===== src/rtl/vm2002_change_dispenser.sv =====
`default_nettype none
// ============================================================================
// Module      : vm2002_change_dispenser
// Description : Change-return engine for the vm2002 vending machine. Latches
//               the balance on a refund request and pays it out greedily as
//               quarters, dimes and nickels, limited by per-denomination coin
//               stock, over a valid/ack hopper handshake. Restocked through a
//               fill port; reports any unpaid remainder.
// Revision    : 1.0 - initial release
// ============================================================================
module vm2002_change_dispenser #(
    parameter int MAX_STOCK = 255
) (
    input  logic        clk,
    input  logic        rst,
    input  logic        refund_req,
    input  logic [15:0] balance,
    output logic [1:0]  coin_out,
    output logic        coin_valid,
    input  logic        coin_ack,
    input  logic        fill_valid,
    input  logic [1:0]  fill_coin,
    input  logic [7:0]  fill_count,
    output logic        busy,
    output logic        done,
    output logic        short,
    output logic [15:0] remainder,
    output logic [7:0]  stock_q,
    output logic [7:0]  stock_d,
    output logic [7:0]  stock_n
);

    // ------------------------------------------------------------------------
    // Coin encodings and values
    // ------------------------------------------------------------------------
    localparam logic [1:0]  C_COIN_NONE = 2'b00;
    localparam logic [1:0]  C_COIN_N    = 2'b01;
    localparam logic [1:0]  C_COIN_D    = 2'b10;
    localparam logic [1:0]  C_COIN_Q    = 2'b11;

    localparam logic [15:0] C_VAL_N     = 16'd5;
    localparam logic [15:0] C_VAL_D     = 16'd10;
    localparam logic [15:0] C_VAL_Q     = 16'd25;

    // Saturation ceiling; the stock counters are 8 bits wide.
    localparam logic [7:0]  C_MAX_STOCK = 8'(MAX_STOCK);

    // ------------------------------------------------------------------------
    // Payout state machine encoding
    // ------------------------------------------------------------------------
    typedef enum logic [1:0] {
        S_IDLE   = 2'd0,
        S_SELECT = 2'd1,
        S_ISSUE  = 2'd2,
        S_DONE   = 2'd3
    } state_t;

    state_t     r_state;

    logic [1:0] w_sel_coin;
    logic       w_fill_en;
    logic       w_xfer;

    // Value in cents of an encoded coin.
    function automatic logic [15:0] coin_value(input logic [1:0] coin);
        logic [15:0] val;
        case (coin)
            C_COIN_Q: val = C_VAL_Q;
            C_COIN_D: val = C_VAL_D;
            C_COIN_N: val = C_VAL_N;
            default:  val = 16'd0;
        endcase
        return val;
    endfunction

    // Add a fill count to a stock, widened to 9 bits so the carry is seen,
    // then clamp at the stock ceiling.
    function automatic logic [7:0] sat_add(input logic [7:0] stock,
                                           input logic [7:0] count);
        logic [8:0] sum;
        sum = {1'b0, stock} + {1'b0, count};
        if (sum > {1'b0, C_MAX_STOCK}) begin
            return C_MAX_STOCK;
        end
        return sum[7:0];
    endfunction

    // Fill is only honoured while no payout is running, so it can never
    // collide with a stock decrement from a transfer.
    assign w_fill_en = fill_valid && !busy;

    // A coin leaves the machine when the hopper acks a presented coin.
    assign w_xfer    = coin_valid && coin_ack;

    // Greedy choice: largest coin that fits in the remainder and is in stock.
    always_comb begin
        w_sel_coin = C_COIN_NONE;
        if ((remainder >= C_VAL_Q) && (stock_q != 8'd0)) begin
            w_sel_coin = C_COIN_Q;
        end else if ((remainder >= C_VAL_D) && (stock_d != 8'd0)) begin
            w_sel_coin = C_COIN_D;
        end else if ((remainder >= C_VAL_N) && (stock_n != 8'd0)) begin
            w_sel_coin = C_COIN_N;
        end
    end

    // Payout sequencer with registered handshake and status outputs.
    always_ff @(posedge clk) begin
        if (!rst) begin
            r_state    <= S_IDLE;
            coin_out   <= C_COIN_NONE;
            coin_valid <= 1'b0;
            busy       <= 1'b0;
            done       <= 1'b0;
            short      <= 1'b0;
            remainder  <= 16'd0;
        end else begin
            done <= 1'b0;
            case (r_state)
                S_IDLE: begin
                    if (refund_req) begin
                        remainder <= balance;
                        short     <= 1'b0;
                        busy      <= 1'b1;
                        r_state   <= S_SELECT;
                    end
                end

                S_SELECT: begin
                    if (w_sel_coin != C_COIN_NONE) begin
                        coin_out   <= w_sel_coin;
                        coin_valid <= 1'b1;
                        r_state    <= S_ISSUE;
                    end else begin
                        // Nothing more can be paid: busy falls together with
                        // the done pulse, and short is already valid with it.
                        done    <= 1'b1;
                        busy    <= 1'b0;
                        short   <= (remainder != 16'd0);
                        r_state <= S_DONE;
                    end
                end

                S_ISSUE: begin
                    // coin_out/coin_valid hold for as long as the hopper stalls.
                    if (coin_ack) begin
                        remainder  <= remainder - coin_value(coin_out);
                        coin_out   <= C_COIN_NONE;
                        coin_valid <= 1'b0;
                        r_state    <= S_SELECT;
                    end
                end

                S_DONE: begin
                    r_state <= S_IDLE;
                end

                default: begin
                    r_state <= S_IDLE;
                end
            endcase
        end
    end

    // Coin stock counters: saturating restock when idle, decrement per coin paid.
    always_ff @(posedge clk) begin
        if (!rst) begin
            stock_q <= 8'd0;
            stock_d <= 8'd0;
            stock_n <= 8'd0;
        end else if (w_fill_en) begin
            case (fill_coin)
                C_COIN_Q: stock_q <= sat_add(stock_q, fill_count);
                C_COIN_D: stock_d <= sat_add(stock_d, fill_count);
                C_COIN_N: stock_n <= sat_add(stock_n, fill_count);
                default:  ;
            endcase
        end else if (w_xfer) begin
            case (coin_out)
                C_COIN_Q: stock_q <= stock_q - 8'd1;
                C_COIN_D: stock_d <= stock_d - 8'd1;
                C_COIN_N: stock_n <= stock_n - 8'd1;
                default:  ;
            endcase
        end
    end

endmodule
`default_nettype wire


===== config.mk =====
export PLATFORM = asap7
export DESIGN_NAME = vm2002_change_dispenser
export DESIGN_NICKNAME = d
export VERILOG_FILES = /design/src/rtl/vm2002_change_dispenser.sv
export SDC_FILE = /design/constraint.sdc
export NUM_CORES = 1
export LEC_CHECK = 0
export ABC_CLOCK_PERIOD_IN_PS = 434
export BUFFER_PORTS_ARGS = -buffer_cell BUFx2_ASAP7_75t_R
export CORE_MARGIN = 1
export CORE_UTILIZATION = 60
export CORNER = BC
export CTS_CLUSTER_SIZE = 16
export DETAILED_ROUTE_END_ITERATION = 10
export GPL_TIMING_DRIVEN = 0
export HOLD_SLACK_MARGIN = 5.0
export MAX_ROUTING_LAYER = M5
export PLACE_DENSITY = 0.84
export RECOVER_POWER = 25
export REMOVE_ABC_BUFFERS = 1
export SYNTH_ARGS = -nofsm -noshare
export SYNTH_HDL_FRONTEND = slang
export SYNTH_SLANG_ARGS = --single-unit

===== constraint.sdc =====
# times in ps, capacitances in fF
create_clock -name clk -period 434 [get_ports clk]
set_input_delay 0 -clock clk [delete_from_list [all_inputs] [get_ports clk]]
set_output_delay 0 -clock clk [all_outputs]
set_load 1 [all_outputs]

; ---- Yosys cells after proc, flatten, opt, wreduce, memory -nomap -nowiden
; Index checks and enable logic that the tools add are counted.
[totals]
reg_bits = 48
in_bits = 31
out_inout_bits = 46
wordCells = 123
[classes]
add_sub_neg = 7
n_lt_le_gt_ge = 6
eq_ne = 16
muxes = 57
n_reduce_logical = 27
[ops]
columns = cell, count
row1 = $mux 8, 18
row2 = $mux 16, 5
row3 = $pmux 16 s2, 1
row4 = $add 8x8->9, 3
row5 = $gt 9x8->1 const B, 3
row6 = $reduce_bool 8->1, 3
row7 = $sub 8x1->8 const B, 3
row8 = $mux 1, 21
row9 = $reduce_and 3->1, 6
row10 = $ge 16x3->1 const B, 1
row11 = $ge 16x4->1 const B, 1
row12 = $ge 16x5->1 const B, 1
row13 = $reduce_bool 16->1, 1
row14 = $reduce_bool 2->1, 8
row15 = $sub 16x16->16, 1
row16 = $pmux 5 s3, 1
row17 = $eq 2x2->1 const B, 6
row18 = $mux 2, 6
row19 = $ne 2x2->1 const B, 4
row20 = $pmux 2 s4, 1
row21 = $eq 2x1->1 const B, 3
row22 = $ne 2x1->1 const B, 3
row23 = $pmux 1 s2, 3
row24 = $logic_and 1x1->1, 5
row25 = 4 further kinds, 5

; ---- Logic depth before layout (Yosys ltp)
; Gate-level depths: netlist of run 1.
[depth]
depth_word = 9
ltp_mapped = 12
ltp_nobuf = 11

; ---- Least setup slack after synthesis of run 1
; Ideal clock, no wire load.
[synth_path]
path_kind = register -> register
from = register stock_q[0]
to = register stock_q[7]
setup_ps = 15.2
arrival_time_ps = 254.0
path_slack_ps = 164.8
path_stages_with_launch = 12
path_buffers = 0
path_cell_list = DFFHQNx1 -> INVx1 -> NAND2x1 -> FAx1 -> INVx1 -> FAx1 -> MAJx2 -> MAJx2 -> MAJx2 -> MAJx2 -> XNOR2x2 -> OA211x2
[synth_via]
elab_chain_len = 9
[synth_rtl]
columns = element, line
row1 = "start, declared", 28  ; output logic [7:0] stock_q,
row2 = "start signal, assigned", 173  ; C_COIN_Q: stock_q <= sat_add(stock_q, fill_count);
row3 = "start signal, assigned", 180  ; C_COIN_Q: stock_q <= stock_q - 8'd1;
row4 = $add 8x8->9, 81  ; sum = {1'b0, stock} + {1'b0, count};
row5 = $gt 9x8->1, 82  ; if (sum > {1'b0, C_MAX_STOCK}) begin
row6 = $mux 1, 82
row7 = $mux 1, 172  ; case (fill_coin)
row8 = $mux 1, 171  ; end else if (w_fill_en) begin
row9 = $mux 1, 167  ; if (!rst) begin
row10 = $mux 8, 85  ; return sum[7:0];
row11 = $mux 8, 172
row12 = $mux 8 *, 171
; Mark *: on every way between the ends. The rest lies on a longest branch, timed or not. The select of a mux whose other input is x is not followed.
; A chain may end at the register's enable or synchronous reset.

; ---- Final worst setup path of run 1
[layout_path]
from = register busy
to = register stock_q[6]
[layout_via]
elab_chain_len = 4
[layout_rtl]
columns = element, line
row1 = "start, declared", 24  ; output logic busy,
row2 = "start signal, assigned", 113  ; busy <= 1'b0;
row3 = "start signal, assigned", 124  ; busy <= 1'b1;
row4 = "start signal, assigned", 138  ; busy <= 1'b0;
row5 = $logic_not 1->1 *, 90  ; assign w_fill_en = fill_valid && !busy;
row6 = $logic_and 1x1->1 *, 90
row7 = $ne 2x1->1 (no line) / $reduce_bool 2->1 (equally long branches), -
row8 = $reduce_and 3->1 (no line), -
; Mark *: on every way between the ends. The rest lies on a longest branch, timed or not.

==> results of run 1 <==
flip-flops by register name, summed over array words and instances, names as in the netlist:
register,count
stock_q,8
stock_n,8
stock_d,8
done,1
remainder,16
r_state,2
coin_valid,1
busy,1
short,1
coin_out,2
metrics by stage:
step           utilization (%)  area, µm²  total power, µW  cells
6_report                  68.9       73.3              695    709
5_1_grt                   68.9       73.3              716    709
4_1_cts                   68.8       73.2              694    707
3_5_place_dp              65.9       70.1              583    669
3_3_place_gp              65.9       70.1              578    669
2_1_floorplan                -       62.3              522    517
worst max-delay path, delay by kind of cell (launching register included):
kind | cells | cell delay [ps]
and+or+nand+nor | 2 | 116
AOI/OAI and AO/OA | 4 | 113
DFF | 1 | 51
buffers and inverters | 1 | 12
layer usage:
| layer | up-vias | share of wire [%] | track usage [%] |
|---|---|---|---|
| M1 | 2093 | - | - |
| M5 | 0 | 2.5 | 2.26 |
| M3 | 310 | 53 | 25.7 |
| M7 | - | 0 | - |
| M4 | 36 | 9.3 | 2.66 |
| M2 | 2882 | 35 | 23.6 |
| M6 | 0 | 0 | - |
layout by cell type, fill, tap and decap left out, drive strengths merged:
cell and instances:
BUF 116, INV 70, OA21 50, DFFHQN 48, AO21 46, XNOR2 36, AND2 34, NAND2 31
OR3 28, AND3 21, OA211 20, MAJ 16, AO32 14, NOR2 12, AND4 11, AO22 9
OAI21 8, XOR2 8, FA 7, AND5 7, AOI21 6, AO221 6, OR4 5, NAND3 3
OR2 3, OA33 3, AOI221 2, AOI211 2, OA221 2, OR5 2, AOI22 1, AO222 1
AO31 1, OA22 1, OA31 1, NOR3 1, OAI22 1
cell families (layout without fill, tap and decap cells):
| group | Yosys count | after routing | share of synthesized area (%) |
|---|---|---|---|
| and+or+nand+nor | 158 | 158 | 22.9 |
| xor gates and xnor gates | 44 | 44 | 10.9 |
| adders and majority gates | 23 | 23 | 5.42 |
| buffers and inverters | 98 | 186 | 9.40 |
| AOI/OAI and AO/OA | 174 | 174 | 29.9 |
| DFF | 48 | 48 | 21.5 |
final cells by class:
| type | instances | area share, % |
|---|---|---|
| Clock buffer | 8 | 1.29 |
| Sequential cell | 48 | 19.1 |
| Tap cell | 76 | 3.02 |
| Inverter | 70 | 4.45 |
| Timing Repair Buffer | 108 | 10.7 |
| Multi-Input combinational cell | 399 | 61.4 |
final timing paths:
path / end / cells past startpoint / from / slack, ps
worst max-delay path: stock_q[6]$_SDFFE_PN0P_ / 7 / busy$_SDFFE_PN0P_ / 140
worst min-delay path: remainder[3]$_SDFFE_PN0P_ / 6 / balance[3] / 7
worst max register to register: stock_q[6]$_SDFFE_PN0P_ / 7 / busy$_SDFFE_PN0P_ / 140
worst min register to register: coin_valid$_SDFFE_PN0P_ / 3 / coin_valid$_SDFFE_PN0P_ / 52
where the power goes:
| part | total [µW] | switching (µW) | internal [µW] | leakage, µW |
|---|---|---|---|---|
| Sequential | 229 | 33.4 | 196 | 0.00781 |
| Clock | 111 | 58.2 | 52.7 | 0.000761 |
| Combinational | 355 | 163 | 192 | 0.0413 |
==> flow_summary.yaml, run 1 <==
routing:
  vias: 5321
  dr.pass1.iters: 4
  antenna_left: 0
  via_per_inst: 7.50
  drt-total-wl_um: 1430
  m4_wirelength_um: 134
  wl_m2_um: 501
  drt_iter0_drc: 96
  drcViolationCount: 0
  wire_per_inst_um: 2.02
  route.m3.wl_um: 762
run_status:
  outcome: "finished, final reports clean"
logic_synthesis:
  synth_top_area_share_pct: 21.5
  synth_cell_types: 50
  yosysTopAreaCell: "DFFHQNx1"
  yosysWarnings: 1
  netlist_area_um2: 65.1
  synth_most_common_cell: "INVx1"
  syn_area_per_cell_um2: 0.120
  seq_area_frac_synth_pct: 21.5
  synth_ff_type: "DFFHQNx1"
  synth_top_cells_by_count: "INVx1, OA21x2, DFFHQNx1"
  synth_area_leaders: "DFFHQNx1, XNOR2x2, OA21x2, AO21x1, AND2x2"
  ys_async_sr_fraction_pct: 0
  synth_seq_cells: 48
  netlist_instances: 545
power:
  vdd_drop_max_mv: 4.14
  p_leak_uw: 0.0498
  powerDensity_nw_per_um2: 9480
sta:
  finalSetupTns_ps: 0
  layout_setup_ws_ps: 140
  worst_slew_pin_slew_ps: 165
  maxSlewViolCount: 0
  rsz0062_at_grt: "no"
  whs_ps: 6.52
  period_minus_slack_ps: 294
  hold_viol: 0
  fmax_ghz: 3.40
  fin_skew_ps: 4.08
  final.period_utilization_pct: 67.8
  slew_headroom_pct: 48.5
  setup_viol: 0
clock_tree:
  cts_max_level: 2
  hold_buffers: 30
  cts_buffer_depth: 2
  cts_tree: "built"
  insertion_delay_ps: 44
  cts_buffers: 5
  cts_sinks: 48
  root_buffer: "BUFx2"
  cts_setup_buffers: 0
  cts_resized: 0
  clkTransAtPathRegs_ps: 33
placement:
  place_congestion: 0.567
  port_buffers: 76
  place_hpwl_um: 1060
  dp_slack_ps: 139
cells_and_area:
  drive_gt1_share_pct: 47.2
  area_delta_synth_final_pct: 12.6
  seq_area_um2: 14.0
  fill_cells: 586
  final_nets: 670
  multiInputGateArea_um2: 45.0
  n_antenna_cell: 0
die:
  die-area_um2: 154
  fp.coreArea_um2: 106
  ios: 77
  fp.dieW_um: 12.4
  fp-row-count: 38
  start_util_pct: 61.2
  die_h_um: 12.4
worst_setup_path:
  crit_path_max_fanout: 28
  slowest_delay_ps: 78
  required_ps: 479
  critPathSlowestCell: "NAND2x1"
  worstPathArrival_ps: 340
  path_cells: "NAND2x1 -> AND3x1 -> INVx1 -> OA33x2 -> AO21x1 -> OA21x2 -> OA221x2"
  cp-end-kind: "flop"
  cp-start-kind: "flop"
  timing_worst_setup_path_type: "flop to flop"
grt:
  grt_usage_pct: 14.7
  grt_max_degree: 54
  grt_pass1_wl_um: 2290
  grt_overflow: 0
  grt_pass1_vias: 5108
min_path:
  hold_class: "input pin to flop"
flow_run:
  maxCapViolCount: 0
(Power assumes the default switching activity.)
==> run 2: changes to the inputs <==
--- a/config.mk
+++ b/config.mk
@@ -5,17 +5,17 @@
 export SDC_FILE = /design/constraint.sdc
 export NUM_CORES = 1
 export LEC_CHECK = 0
-export ABC_CLOCK_PERIOD_IN_PS = 434
+export ABC_CLOCK_PERIOD_IN_PS = 260
 export BUFFER_PORTS_ARGS = -buffer_cell BUFx2_ASAP7_75t_R
 export CORE_MARGIN = 1
-export CORE_UTILIZATION = 60
+export CORE_UTILIZATION = 53
 export CORNER = BC
 export CTS_CLUSTER_SIZE = 16
 export DETAILED_ROUTE_END_ITERATION = 10
 export GPL_TIMING_DRIVEN = 0
 export HOLD_SLACK_MARGIN = 5.0
 export MAX_ROUTING_LAYER = M5
-export PLACE_DENSITY = 0.84
+export PLACE_DENSITY = 0.78
 export RECOVER_POWER = 25
 export REMOVE_ABC_BUFFERS = 1
 export SYNTH_ARGS = -nofsm -noshare
==> constraint.sdc (replaced) <==
# times in ps, capacitances in fF
create_clock -name clk -period 260 [get_ports clk]
set_input_delay 0 -clock clk [delete_from_list [all_inputs] [get_ports clk]]
set_output_delay 0 -clock clk [all_outputs]
set_load 1 [all_outputs]
==> flow_summary.yaml, run 2 (synthesized netlist as in run 1, its figures left out) <==
power:
  powerDensity_nw_per_um2: 15400
  power.total_uw: 1160
  switching_share_pct: 38.1
  comb_power_share_pct: 54.0
  vdd_drop_max_mv: 8.97
  p_leak_uw: 0.0525
  p_int_uw: 717
  power_switching_uw: 441
  seqPwrFrac_pct: 32.6
  pwr-share-clk_pct: 13.4
clock_tree:
  insertion_delay_ps: 45
  cts_buffers: 5
  root_buffer: "BUFx4"
  cts_tree: "built"
  clkTransAtPathRegs_ps: 23
  cts_sinks: 48
  cts_buffer_depth: 2
  cts_max_level: 2
sta:
  layout_setup_ws_ps: 4.66
  final.period_utilization_pct: 98.2
  maxSlewViolCount: 0
  period_minus_slack_ps: 255
  fmax_ghz: 3.92
  slew_headroom_pct: 56.0
  fin_skew_ps: 3.13
  worst_slew_pin_slew_ps: 141
  setup_viol: 0
  hold_viol: 0
  rsz0062_at_grt: "yes"
  finalSetupTns_ps: 0
grt:
  grt_pass1_wl_um: 2400
  grt_max_degree: 54
  grt_pass1_vias: 5125
  grt_usage_pct: 14.1
  grt_overflow: 0
run_status:
  outcome: "finished, final reports clean"
die:
  fp.coreArea_um2: 119
  start_util_pct: 54.8
  die_h_um: 13.1
  fp.dieW_um: 13.1
  die-area_um2: 171
  fp-row-count: 40
  ios: 77
cells_and_area:
  layout.cells.non_filler: 733
  area_delta_synth_final_pct: 15.7
  design_area_um2: 75.3
  regMostFlops: "remainder"
  final_nets: 690
  n_antenna_cell: 0
  largest_register_ffs: 16
  fill_cells: 678
  final_common_cell: "BUFx2"
  drive_gt1_share_pct: 51.8
  layout_common_cells: "BUFx2, INVx1, OA21x2, AO21x1, DFFHQNx1"
routing:
  drt_iter0_drc: 109
  antenna_left: 0
  drcViolationCount: 0
  vias: 5498
  drt-total-wl_um: 1530
  via_per_inst: 7.50
  dr.pass1.iters: 4
  wire_per_inst_um: 2.08
worst_setup_path:
  cp-start-kind: "flop"
  timing_worst_setup_path_type: "flop to flop"
  crit_path_max_fanout: 6
  cp-end-kind: "flop"
  required_ps: 298
  worstPathArrival_ps: 294
placement:
  dp_slack_ps: -37.0
  dpl_cell_area_um2: 70.2
  place_hpwl_um: 1100
  port_buffers: 76
  place_inst: 673
  place_congestion: 0.556
flow_run:
  maxCapViolCount: 0
min_path:
  hold_class: "input pin to flop"
[run 2: cell count changes in the layout (fill, tap and decap cells not counted), sizes merged]
cell and change:
INV +3, NAND2 +1, BUF +16
[run 2: power by group through the flow]
stage | logic (µW) | registers [µW] | clock network [µW]
after floorplan | 485 | 386 | 0
after global placement | 574 | 393 | 0
after detailed placement | 581 | 394 | 0
after CTS | 612 | 375 | 157
after global routing | 649 | 380 | 165
final | 624 | 377 | 156
[run 2: per-stage QoR]
stage / util [%] / hold slack, ps
6_report: 63.3 / 6.31
5_1_grt: 63.3 / 5.35
4_1_cts: 62.5 / 5.02
3_5_place_dp: 59.0 / 30.2
3_3_place_gp: 59.0 / 29.8
2_1_floorplan: - / -0.538
[run 2: routing by layer]
metal / up-vias / wire [µm] / share of wire, % / track usage, %
M7: - / 0 / 0 / -
M6: 0 / 0 / 0 / -
M5: 0 / 38 / 2.5 / 2.64
M4: 40 / 144 / 9.4 / 2.37
M3: 337 / 797 / 52 / 23.8
M2: 2988 / 546 / 36 / 23.3
M1: 2133 / - / - / -
[run 2: path summary, 6_finish.rpt]
kind | slack (ps) | start | cells after the start | to
max | 5 | stock_n[1]$_SDFFE_PN0P_ | 9 | stock_n[7]$_SDFFE_PN0P_
min | 6 | fill_coin[1] | 5 | stock_q[2]$_SDFFE_PN0P_
max reg2reg | 5 | stock_n[1]$_SDFFE_PN0P_ | 9 | stock_n[7]$_SDFFE_PN0P_
min reg2reg | 51 | coin_valid$_SDFFE_PN0P_ | 3 | coin_valid$_SDFFE_PN0P_
[run 2: what timing repair did]
action,in CTS,in global routing
hold endpoints to repair,21,0
setup endpoints to repair,26,14
resized for setup,7,9
setup buffers,11,8
cloned,0,1
pin swaps,4,15
hold buffers,32,0
[run 2: cell type report]
| class | count | area [µm²] | share of cell area [%] |
|---|---|---|---|
| repair buffers | 127 | 9.54 | 12.7 |
| flip-flops and latches | 48 | 14.1 | 18.7 |
| inverters | 70 | 3.37 | 4.47 |
| multi-input cells | 400 | 45.3 | 60.1 |
| clock buffers | 5 | 0.510 | 0.677 |
| well taps | 80 | 2.33 | 3.10 |
| clock inverters | 3 | 0.219 | 0.290 |
[run 2: worst max-delay path, stage by stage, from the launching register on]
cell and delay, ps:
DFFHQNx1 58, FAx1 30, INVx1 18, FAx1 21, MAJx2 27, MAJx2 22
MAJx2 21, OAI21x1 10, XNOR2x2 21, AO221x1 20
==> run 3: changes to the inputs <==
--- a/config.mk
+++ b/config.mk
@@ -7,15 +7,17 @@
 export LEC_CHECK = 0
 export ABC_CLOCK_PERIOD_IN_PS = 260
 export BUFFER_PORTS_ARGS = -buffer_cell BUFx2_ASAP7_75t_R
+export CELL_PAD_IN_SITES_DETAIL_PLACEMENT = 1
+export CELL_PAD_IN_SITES_GLOBAL_PLACEMENT = 2
 export CORE_MARGIN = 1
-export CORE_UTILIZATION = 53
+export CORE_UTILIZATION = 33
 export CORNER = BC
 export CTS_CLUSTER_SIZE = 16
 export DETAILED_ROUTE_END_ITERATION = 10
 export GPL_TIMING_DRIVEN = 0
 export HOLD_SLACK_MARGIN = 5.0
 export MAX_ROUTING_LAYER = M5
-export PLACE_DENSITY = 0.78
+export PLACE_DENSITY = 0.77
 export RECOVER_POWER = 25
 export REMOVE_ABC_BUFFERS = 1
 export SYNTH_ARGS = -nofsm -noshare
==> flow_summary.yaml, run 3 (synthesized netlist as in run 1, its figures left out) <==
worst_setup_path:
  cpMostUsedCell: "MAJx2"
  critPathBufInv: 2
  path_delay_family: "adder cells"
  critPathSlowestCell: "DFFHQNx2"
  crit_path_max_fanout: 3
  cp-end-kind: "flop"
  path_cells: "INVx2 -> NAND2x1 -> FAx1 -> INVx1 -> FAx1 -> MAJx2 -> MAJx2 -> MAJx2 -> MAJx2 -> XNOR2x2 -> OA211x2"
  cp-start-kind: "flop"
  slowest_delay_ps: 46
  timing_worst_setup_path_type: "flop to flop"
  required_ps: 299
  worstPathArrival_ps: 295
die:
  die-area_um2: 258
  fp.coreArea_um2: 193
  fp.dieW_um: 16.1
  ios: 77
  fp-row-count: 51
  die_h_um: 16.1
  start_util_pct: 33.8
sta:
  period_minus_slack_ps: 256
  slew_headroom_pct: 52.3
  rsz0062_at_grt: "yes"
  maxSlewViolCount: 0
  fmax_ghz: 3.90
  worst_slew_pin_slew_ps: 153
  fin_skew_ps: 3.97
  hold_viol: 0
  setup_viol: 0
  layout_setup_ws_ps: 3.58
  finalSetupTns_ps: 0
  final.period_utilization_pct: 98.6
cells_and_area:
  layout_common_cells: "BUFx2, INVx1, OA21x2, AO21x1, DFFHQNx1"
  regMostFlops: "remainder"
  drive_gt1_share_pct: 51.8
  largest_register_ffs: 16
  final_common_cell: "BUFx2"
  n_antenna_cell: 0
  final_nets: 692
  fill_cells: 1272
  area_delta_synth_final_pct: 17.2
routing:
  drt-total-wl_um: 1780
  drt_iter0_drc: 95
  vias: 5487
  dr.pass1.iters: 3
  antenna_left: 0
  drcViolationCount: 0
  wire_per_inst_um: 2.36
  via_per_inst: 7.25
clock_tree:
  cts_buffers: 5
  cts_tree: "built"
  cts_max_level: 2
  cts_sinks: 48
  root_buffer: "BUFx4"
  cts_buffer_depth: 2
  insertion_delay_ps: 46
  clkTransAtPathRegs_ps: 23
grt:
  grt_max_degree: 54
  grt_usage_pct: 10.6
  grt_pass1_vias: 5362
  grt_overflow: 0
  grt_pass1_wl_um: 2730
flow_run:
  maxCapViolCount: 0
power:
  p_leak_uw: 0.0527
  powerDensity_nw_per_um2: 15400
  vdd_drop_max_mv: 3.37
placement:
  port_buffers: 76
  place_congestion: 0.604
  place_hpwl_um: 1280
  dp_slack_ps: -40.6
run_status:
  outcome: "finished, final reports clean"
min_path:
  hold_class: "input pin to flop"
==> run 3: area by class of cell <==
class | count | area [µm²] | share of cell area, %
Tap cell | 102 | 2.97 | 3.90
Multi-Input combinational cell | 400 | 45.3 | 59.4
Clock inverter | 2 | 0.175 | 0.229
Timing Repair Buffer | 129 | 9.75 | 12.8
Inverter | 70 | 3.34 | 4.37
Clock buffer | 6 | 0.627 | 0.821
Sequential cell | 48 | 14.1 | 18.5
==> run 3: worst register-to-register path, stage delays in order (launching register included) <==
cell and delay, ps:
DFFHQNx2 46, INVx2 9, NAND2x1 13, FAx1 19, INVx1 16, FAx1 21, MAJx2 27, MAJx2 21
MAJx2 20, MAJx2 20, XNOR2x2 20, OA211x2 18
==> run 3: repair_timing <==
| action | in CTS | in global routing |
|---|---|---|
| pin swaps | 6 | 13 |
| endpoints found under the setup margin | 34 | 13 |
| hold buffers | 36 | 1 |
| gates resized for setup | 10 | 8 |
| setup buffers | 10 | 6 |
| cloned | 0 | 1 |
| endpoints found under the hold margin | 22 | 1 |
==> run 3: through the flow <==
stage               util, %  hold slack (ps)  std cells  total power [µW]  cell area, µm²
finish                 39.6             6.93        757              1180            76.3
CTS                    39.2             5.88        749              1170            75.5
detailed placement     36.8             29.8        695               984            70.9
global placement       36.8             30.1        695               976            70.9
global route           39.6             6.04        757              1220            76.3
floorplan                 -           -0.538        517               871            62.3
==> run 3: path summary, 6_finish.rpt <==
path                            from                        end  slack [ps]  cells after the start
max          stock_q[0]$_SDFFE_PN0P_    stock_q[7]$_SDFFE_PN0P_           4                     11
min                       balance[0]  remainder[0]$_SDFFE_PN0P_           7                      5
max reg2reg  stock_q[0]$_SDFFE_PN0P_    stock_q[7]$_SDFFE_PN0P_           4                     11
min reg2reg  coin_valid$_SDFFE_PN0P_    coin_valid$_SDFFE_PN0P_          52                      3
==> run 3: per-layer routing <==
layer / GRT usage (%) / wire length (µm) / up-vias
M6: - / 0 / 0
M5: 1.70 / 39 / 0
M7: - / 0 / -
M2: 18.3 / 756 / 3086
M3: 17.5 / 898 / 229
M1: - / - / 2137
M4: 1.71 / 90 / 35
==> run 3: power breakdown <==
group          internal [µW]  switching [µW]  leakage, µW
clock network           61.2             105     0.000598
registers                328            52.2      0.00824
logic                    339             292       0.0439
